===== src/rtl/riscv_ahb_arbiter.sv =====
// Two-master AHB-Lite arbiter: fetch (if_code) and load/store (ldst) share one slave bus.
// Fixed ldst priority with a fetch starvation guard; one-entry hold register per master.
module riscv_ahb_arbiter #(
    parameter int unsigned MAX_LDST_RUN = 4
) (
    input  logic        clk_i,
    input  logic        rst_ni,
    input  logic [31:0] if_code_haddr_i,
    input  logic [1:0]  if_code_htrans_i,
    input  logic        if_code_hwrite_i,
    input  logic [2:0]  if_code_hsize_i,
    input  logic [2:0]  if_code_hburst_i,
    input  logic [3:0]  if_code_hprot_i,
    input  logic        if_code_hmastlock_i,
    output logic        if_code_hready_o,
    output logic        if_code_hresp_o,
    output logic [31:0] if_code_hrdata_o,
    input  logic [31:0] ldst_haddr_i,
    input  logic [1:0]  ldst_htrans_i,
    input  logic        ldst_hwrite_i,
    input  logic [2:0]  ldst_hsize_i,
    input  logic [2:0]  ldst_hburst_i,
    input  logic [3:0]  ldst_hprot_i,
    input  logic        ldst_hmastlock_i,
    input  logic [31:0] ldst_hwdata_i,
    output logic        ldst_hready_o,
    output logic        ldst_hresp_o,
    output logic [31:0] ldst_hrdata_o,
    output logic [31:0] s_haddr_o,
    output logic [1:0]  s_htrans_o,
    output logic        s_hwrite_o,
    output logic [2:0]  s_hsize_o,
    output logic [2:0]  s_hburst_o,
    output logic [3:0]  s_hprot_o,
    output logic        s_hmastlock_o,
    output logic [31:0] s_hwdata_o,
    input  logic        s_hready_i,
    input  logic        s_hresp_i,
    input  logic [31:0] s_hrdata_i
);

    localparam int unsigned CntW = $clog2(MAX_LDST_RUN + 1);
    localparam logic [CntW-1:0] MaxRun = CntW'(MAX_LDST_RUN);

    typedef struct packed {
        logic [31:0] addr;
        logic [1:0]  trans;
        logic        write;
        logic [2:0]  size;
        logic [2:0]  burst;
        logic [3:0]  prot;
        logic        mastlock;
    } req_t;

    typedef enum logic [1:0] {StIdle, StPend, StData} mst_st_e;
    typedef enum logic [1:0] {SelNone, SelFetch, SelLdst} sel_e;

    req_t            f_live, l_live, f_req, l_req, s_req;
    req_t            f_hold_q, f_hold_d, l_hold_q, l_hold_d;
    mst_st_e         f_st_q, f_st_d, l_st_q, l_st_d;
    sel_e            sel_q, sel_d, grant, s_sel;
    logic [CntW-1:0] starve_q, starve_d;
    logic            f_live_v, l_live_v, f_pres, l_pres, f_keep, l_keep;

    assign f_live = {if_code_haddr_i, if_code_htrans_i, if_code_hwrite_i, if_code_hsize_i,
                     if_code_hburst_i, if_code_hprot_i, if_code_hmastlock_i};
    assign l_live = {ldst_haddr_i, ldst_htrans_i, ldst_hwrite_i, ldst_hsize_i,
                     ldst_hburst_i, ldst_hprot_i, ldst_hmastlock_i};

    assign if_code_hready_o = (f_st_q == StIdle) | ((f_st_q == StData) & s_hready_i);
    assign ldst_hready_o    = (l_st_q == StIdle) | ((l_st_q == StData) & s_hready_i);
    assign if_code_hresp_o  = (f_st_q == StData) & s_hresp_i;
    assign ldst_hresp_o     = (l_st_q == StData) & s_hresp_i;
    assign if_code_hrdata_o = s_hrdata_i;
    assign ldst_hrdata_o    = s_hrdata_i;
    assign s_hwdata_o       = (l_st_q == StData) ? ldst_hwdata_i : '0;

    assign f_live_v = f_live.trans[1] & if_code_hready_o;
    assign l_live_v = l_live.trans[1] & ldst_hready_o;
    assign f_pres   = f_live_v | (f_st_q == StPend);
    assign l_pres   = l_live_v | (l_st_q == StPend);
    assign f_req    = (f_st_q == StPend) ? f_hold_q : f_live;
    assign l_req    = (l_st_q == StPend) ? l_hold_q : l_live;
    // The current owner keeps the bus for SEQ beats and locked sequences.
    assign f_keep   = (sel_q == SelFetch) & f_pres & ((f_req.trans == 2'b11) | f_req.mastlock);
    assign l_keep   = (sel_q == SelLdst) & l_pres & ((l_req.trans == 2'b11) | l_req.mastlock);

    always_comb begin
        grant = SelNone;
        if (rst_ni && s_hready_i) begin
            if (l_keep)                         grant = SelLdst;
            else if (f_keep)                    grant = SelFetch;
            else if (f_pres && starve_q == MaxRun) grant = SelFetch;
            else if (l_pres)                    grant = SelLdst;
            else if (f_pres)                    grant = SelFetch;
        end
    end

    // While the slave stalls, keep presenting the last owner's view of the bus.
    assign s_sel = s_hready_i ? grant : sel_q;

    always_comb begin
        s_req = '0;
        case (s_sel)
            SelFetch: s_req = f_req;
            SelLdst:  s_req = l_req;
            default:  s_req = '0;
        endcase
    end

    assign {s_haddr_o, s_htrans_o, s_hwrite_o, s_hsize_o, s_hburst_o, s_hprot_o,
            s_hmastlock_o} = s_req;

    always_comb begin
        f_st_d   = f_st_q;
        l_st_d   = l_st_q;
        f_hold_d = f_hold_q;
        l_hold_d = l_hold_q;
        sel_d    = s_hready_i ? grant : sel_q;
        starve_d = starve_q;

        if (grant == SelFetch) begin
            f_st_d   = StData;
            f_hold_d = '0;
        end else if (f_live_v) begin
            f_st_d   = StPend;
            f_hold_d = f_live;
        end else if (s_hready_i && f_st_q == StData) begin
            f_st_d   = StIdle;
        end

        if (grant == SelLdst) begin
            l_st_d   = StData;
            l_hold_d = '0;
        end else if (l_live_v) begin
            l_st_d   = StPend;
            l_hold_d = l_live;
        end else if (s_hready_i && l_st_q == StData) begin
            l_st_d   = StIdle;
        end

        if (!f_pres || grant == SelFetch) begin
            starve_d = '0;
        end else if (grant == SelLdst && starve_q != MaxRun) begin
            starve_d = starve_q + CntW'(1);
        end
    end

    always_ff @(posedge clk_i or negedge rst_ni) begin
        if (!rst_ni) begin
            f_st_q   <= StIdle;
            l_st_q   <= StIdle;
            f_hold_q <= '0;
            l_hold_q <= '0;
            sel_q    <= SelNone;
            starve_q <= '0;
        end else begin
            f_st_q   <= f_st_d;
            l_st_q   <= l_st_d;
            f_hold_q <= f_hold_d;
            l_hold_q <= l_hold_d;
            sel_q    <= sel_d;
            starve_q <= starve_d;
        end
    end

endmodule


===== config.mk =====
export PLATFORM = ihp-sg13g2
export DESIGN_NAME = riscv_ahb_arbiter
export DESIGN_NICKNAME = d
export VERILOG_FILES = /design/src/rtl/riscv_ahb_arbiter.sv
export SDC_FILE = /design/constraint.sdc
export NUM_CORES = 1
export LEC_CHECK = 0
export ABC_AREA = 1
export BUFFER_PORTS_ARGS = -buffer_cell sg13g2_buf_1
export CORE_UTILIZATION = 50
export DETAILED_ROUTE_END_ITERATION = 10
export GPL_ROUTABILITY_DRIVEN = 0
export PLACE_DENSITY = 0.87
export SLEW_MARGIN = 20
export SYNTH_ARGS = -nofsm -noshare
export SYNTH_HDL_FRONTEND = slang
export SYNTH_SLANG_ARGS = --single-unit

===== constraint.sdc =====
create_clock -name clk_i -period 3.9 [get_ports clk_i]
set_input_delay 0.78 -clock clk_i [delete_from_list [all_inputs] [get_ports clk_i]]
set_output_delay 0.78 -clock clk_i [all_outputs]
set_load 0.01 [all_outputs]

==> impl_metrics.env, run 1 <==
export IMPL_crit_buf_inv=5
export IMPL_coreArea_mm2=0.0235
export IMPL_worst_pin_slew_ps=347
export IMPL_cts_buffers=17
export IMPL_via_count=6313
export IMPL_drv_fanout=1
export IMPL_clock_fmax_ghz=0.308
export IMPL_fp_dieArea_mm2=0.0364
export IMPL_grt_pass1_wl_um=41100
export IMPL_path_class="input port to output pin"
export IMPL_route_detailed_drc=0
export IMPL_ctsResizeCount=0
export IMPL_synthTopCellsByCount="nand2_1 (254), nand3_1 (102), dfrbpq_1 (101)"
export IMPL_dp_hpwl_um=22500
export IMPL_syn_cell_area_mm2=0.0122
export IMPL_antenna_found_initial=0
export IMPL_arrival_ps=2460
export IMPL_crit_required_ps=3120
export IMPL_fin_skew_ps=2.89
export IMPL_diodes=0
export IMPL_stdcell_area_mm2=0.0137
export IMPL_die_y_um=191
export IMPL_drtPass1Iterations=4
export IMPL_clock_latency_ps=300
export IMPL_hold_class="flip-flop to flip-flop"
export IMPL_ys_ff_latch=101
export IMPL_power_frac_seq=0.434
export IMPL_cts_tree="done"
export IMPL_final_cells=1107
export IMPL_p_leak_nw=686
export IMPL_synthTopCellsByArea="dfrbpq_1 (41%), nand2_1 (15%), nand3_1 (7.6%), mux2_1 (6.4%), buf_8 (5.2%)"
export IMPL_port_buffers=209
export IMPL_ys_types=23
export IMPL_crit_slowest_cell="a21oi_1"
export IMPL_powerDensity_mw_per_mm2=351
export IMPL_drt_wl_total_um=27300
export IMPL_critPathMaxFanout=8
export IMPL_synth_flop_cell="dfrbpq_1"
export IMPL_ant_nets=0
export IMPL_critical_path_top_delay_family="simple AND/OR/NAND/NOR gates"
export IMPL_multiInputGateArea_mm2=0.00539
export IMPL_grt_pass1_vias=6148
export IMPL_row_count=40
export IMPL_root_buffer="buf_8"
export IMPL_avgSynthCellArea_um2=13.5
export IMPL_fill_cells=1302
export IMPL_min_period_ps=3240
export IMPL_finalHoldViolCount=0
export IMPL_maxCapViolations=0
export IMPL_relSlewSlack=0.862
export IMPL_cts_setup_buffers=0
export IMPL_clkTransAtPathRegs_ps=30
export IMPL_vdd_ir_drop_max_uv=5120
export IMPL_track_usage=0.0974
export IMPL_clk_path_buf_depth=2
export IMPL_start_util=0.517
export IMPL_setup_violations=0
export IMPL_p_int_mw=3.28
export IMPL_initialDrtViolationCount=358
export IMPL_place_inst=1079
export IMPL_p_sw_frac=0.320
export IMPL_fin_nets=1258
export IMPL_die_w_um=191
export IMPL_grt_start_max_net_pins=17
export IMPL_ios=306
export IMPL_cts_hold_buf=0
export IMPL_nWellTaps=0
export IMPL_viasPerCell=5.70
export IMPL_cts_sinks=101
export IMPL_critPathMaxStageDelay_ps=250
export IMPL_setup_tns_ps=0
export IMPL_p_clk_frac=0.194
export IMPL_failed_checks="max-fanout violations"
export IMPL_area_growth_pct=12.9
export IMPL_startpoint_type="input port"
export IMPL_htreeDepth=4
export IMPL_power_frac_comb=0.372
export IMPL_drive_above_1_share=0.0343
export IMPL_synth_top_area_share=0.407
export IMPL_grt_ovfl_total=0
export IMPL_yosysMostFrequentCell="nand2_1"
export IMPL_p_switching_mw=1.54
export IMPL_yosysSeqAreaShare=0.407
export IMPL_syn_inst=899
export IMPL_total_power_mw=4.82
export IMPL_synthesis_nets=1059
export IMPL_yosys_area_top_type="dfrbpq_1"
export IMPL_register_area_mm2=0.00495
export IMPL_fin_crit_sh=0.832
export IMPL_place_area_mm2=0.0129
export IMPL_path_cells="buf_1 > inv_1 > nand2_1 > nand3_1 > nand2_1 > a21oi_1 > nand2_2 > nand2_2 > a21oi_1 > buf_2 > buf_2 > nand3_1 > nand2_1 > buf_1"
export IMPL_status="finished, violations left"
export IMPL_worst_setup_path_end_kind="output pin"
export IMPL_grt_setup_unrepaired="no"
export IMPL_fin_util=0.584
export IMPL_crit_top_cell="nand2_1"
export IMPL_drv_slew=0
export IMPL_yosys_warnings=1
export IMPL_wl_per_cell_um=24.6
worst min-delay path, delay by kind of cell (launching register included):
kind,cells,cell delay [ps]
and+or+nand+nor,1,40
DFF,1,180
AOI/OAI and AO/OA,1,40
cell type report:
type,count,share of cell area
multi-input combinational,607,0.392
sequential,101,0.360
timing repair buffer,304,0.161
clock buffer,17,0.0546
inverter,67,0.0270
clock inverter,11,0.00436
layer usage:
layer,up-vias,wire [um],track usage
Metal5,-,24,0
Metal4,4,1220,0.00330
Metal3,198,12700,0.158
Metal2,2819,13300,0.237
Metal1,3292,-,-
placed cells by master, fill, tap and decap left out:
| master | Yosys | layout |
|---|---|---|
| buf_8 | 27 | 1 |
| nor2_1 | 53 | 53 |
| nor2_2 | 1 | 1 |
| inv_2 | 3 | 3 |
| buf_2 | 1 | 4 |
| nand2_1 | 254 | 254 |
| a21oi_1 | 54 | 54 |
| nand2b_1 | 1 | 1 |
| nor2b_2 | 1 | 1 |
| o21ai_1 | 51 | 51 |
| buf_1 | 81 | 300 |
| mux2_1 | 43 | 43 |
| nand3_1 | 102 | 102 |
| nor3_2 | 1 | 1 |
| nand2_2 | 9 | 9 |
| a21oi_2 | 1 | 1 |
| nor3_1 | 1 | 1 |
| nor2b_1 | 33 | 33 |
| nand2b_2 | 1 | 1 |
| dfrbpq_1 | 101 | 101 |
| buf_16 | 0 | 16 |
| inv_1 | 64 | 75 |
| xnor2_1 | 1 | 1 |
through the flow:
step | hold slack (ps) | setup slack (ps)
2_1_floorplan | 266 | 1420
3_3_place_gp | 278 | 775
3_5_place_dp | 283 | 663
4_1_cts | 293 | 657
5_1_grt | 301 | 455
6_report | 290 | 657
logic make-up after synthesis:
group,Yosys count,synth area share
simple gates,457,0.298
buf+inv,191,0.150
compound gates,106,0.0796
flops,101,0.407
mux,43,0.0642
xor+xnor,1,0.00119
power by group through the flow:
stage | combinational, mW | sequential [mW] | clock, mW
global placement | 1.75 | 2.09 | 0
floorplan | 1.47 | 2.06 | 0
CTS | 1.80 | 2.09 | 0.948
global route | 1.99 | 2.12 | 0.991
detailed placement | 1.78 | 2.11 | 0
finish | 1.79 | 2.09 | 0.937
worst paths after layout:
kind	from	endpoint	slack, ps	depth (start not counted)
min reg2reg	l_hold_q[28]	l_hold_q[28]	290	2
max in group asynchronous	rst_ni	f_hold_q[15]	2110	5
max	s_hready_i	s_haddr_o[10]	660	14
min in group asynchronous	rst_ni	l_hold_q[6]	840	1
min	l_hold_q[28]	l_hold_q[28]	290	2
max reg2reg	f_st_q[1]	f_hold_q[23]	1800	16
registers in the layout, indices dropped and copies added (netlist names):
name and flops:
sel_q 2, f_hold_q 46, l_st_q 2, l_hold_q 46, f_st_q 2, starve_q 3
Power figures use the tool's default switching activity.
==> run 2: changes to the inputs <==
Settings changed: CORE_UTILIZATION 50 to 46, PLACE_DENSITY 0.87 to 0.84.
Clock period 3.9 ns to 2.82 ns, I/O delays scaled along.
==> impl_metrics.env, run 2 (synthesis gave the netlist of run 1 again) <==
export IMPL_row_count=42
export IMPL_htreeDepth=4
export IMPL_critical_path_top_delay_family="buffers and inverters"
export IMPL_wl_metal2_um=14000
export IMPL_route_detailed_drc=0
export IMPL_die_w_um=198
export IMPL_fin_nets=1269
export IMPL_drtPass1Iterations=4
export IMPL_drv_slew=0
export IMPL_layout_commonest_cell="buf_1"
export IMPL_worst_setup_path_end_kind="output pin"
export IMPL_fin_skew_ps=3.39
export IMPL_vdd_ir_drop_max_uv=13800
export IMPL_drv_fanout=1
export IMPL_area_growth_pct=13.8
export IMPL_wl_per_cell_um=25.2
export IMPL_crit_slowest_cell="buf_1"
export IMPL_fin_crit_sh=0.933
export IMPL_hold_class="flip-flop to flip-flop"
export IMPL_wl_metal3_um=13000
export IMPL_total_power_mw=6.71
export IMPL_top_layer="Metal5"
export IMPL_crit_buf_inv=5
export IMPL_critPathMaxStageDelay_ps=190
export IMPL_initialDrtViolationCount=363
export IMPL_layout_common_cells="buf_1 (300), nand2_1 (254), nand3_1 (102)"
export IMPL_setup_tns_ps=0
export IMPL_startpoint_type="input port"
export IMPL_clock_fmax_ghz=0.380
export IMPL_root_buffer="buf_8"
export IMPL_crit_required_ps=2260
export IMPL_grt_pass1_vias=6353
export IMPL_die_y_um=198
export IMPL_coreArea_mm2=0.0258
export IMPL_dp_hpwl_um=23100
export IMPL_grt_pass1_wl_um=42600
export IMPL_path_cells="buf_1 > inv_1 > nand2_1 > nand3_1 > nand2_1 > a21oi_1 > nand2_2 > nand2_2 > a21oi_1 > buf_2 > buf_1 > nand3_1 > nand2_1 > buf_1"
export IMPL_drive_above_1_share=0.0438
export IMPL_top_regs="f_hold_q: 46 flops, l_hold_q: 46 flops, starve_q: 3 flops"
export IMPL_ios=306
export IMPL_min_period_ps=2630
export IMPL_p_leak_nw=819
export IMPL_path_class="input port to output pin"
export IMPL_relSlewSlack=0.903
export IMPL_grt_setup_unrepaired="no"
export IMPL_grt_ovfl_total=0
export IMPL_cts_buffers=17
export IMPL_drt_wl_total_um=28100
export IMPL_fill_cells=1486
export IMPL_track_usage=0.0938
export IMPL_worst_pin_slew_ps=242
export IMPL_clkTransAtPathRegs_ps=30
export IMPL_antenna_found_initial=0
export IMPL_nWellTaps=0
export IMPL_critPathMaxFanout=8
export IMPL_status="finished, violations left"
export IMPL_clock_latency_ps=290
export IMPL_setup_violations=0
export IMPL_arrival_ps=2070
export IMPL_maxCapViolations=0
export IMPL_grt_start_max_net_pins=17
export IMPL_cts_tree="done"
export IMPL_failed_checks="max-fanout violations"
export IMPL_wl_metal4_um=1110
export IMPL_via_count=6437
export IMPL_fp_dieArea_mm2=0.0390
export IMPL_powerDensity_mw_per_mm2=485
export IMPL_clk_path_buf_depth=2
export IMPL_start_util=0.472
export IMPL_ant_nets=0
export IMPL_cts_sinks=101
export IMPL_diodes=0
export IMPL_port_buffers=209
export IMPL_finalHoldViolCount=0
export IMPL_viasPerCell=5.76
-- run 2: changes by cell type in the layout (fill, tap and decap cells not counted), sizes merged --
cell	delta
buf	+11
-- run 2: cell type report --
cell class | count | area (um^2) | share of cell area
Timing Repair Buffer | 315 | 2320 | 0.168
Sequential cell | 101 | 4950 | 0.358
Multi-Input combinational cell | 607 | 5390 | 0.389
Inverter | 67 | 370 | 0.0268
Clock buffer | 17 | 749 | 0.0542
Clock inverter | 11 | 59.9 | 0.00433
-- run 2: repair_timing --
item / 4_1_cts / 5_1_grt
endpoints found under the setup margin: 0 / 30
hold buffers: 0 / 0
setup buffers: 0 / 1
gates resized for setup: 0 / 4
-- run 2: worst min-delay path: stages (launching register included) --
cell and delay [ps]:
dfrbpq_1 180, nand2_1 40, o21ai_1 40
-- run 2: metrics by stage --
step	worst slack [ps]	cell area, um^2	util	hold WS [ps]	instances
3_5_place_dp	132	13000	0.505	284	1089
3_3_place_gp	259	13000	0.505	279	1089
6_report	189	13800	0.537	288	1118
4_1_cts	123	13800	0.536	293	1117
5_1_grt	14.2	13800	0.537	299	1118
2_1_floorplan	773	12200	-	266	899
-- run 2: layer usage --
| layer | up-vias | global-route usage |
|---|---|---|
| Metal5 | - | 0 |
| Metal4 | 2 | 0.00306 |
| Metal3 | 201 | 0.151 |
| Metal2 | 2928 | 0.229 |
| Metal1 | 3306 | - |
-- run 2: path summary, 6_finish.rpt --
kind                             start      endpoint  slack [ps]  cells past startpoint
max reg2reg                  f_st_q[1]  f_hold_q[29]         920                     15
min in group asynchronous       rst_ni  f_hold_q[36]         780                      2
min reg2reg                l_hold_q[9]   l_hold_q[9]         290                      2
min                        l_hold_q[9]   l_hold_q[9]         290                      2
max in group asynchronous       rst_ni  l_hold_q[16]        1120                      6
max                         s_hready_i  s_hprot_o[3]         190                     14
-- run 2: where the power goes --
| part | internal [mW] | switching, mW | total, mW |
|---|---|---|---|
| sequential | 2.71 | 0.194 | 2.90 |
| clock | 0.860 | 0.430 | 1.29 |
| combinational | 0.997 | 1.52 | 2.52 |
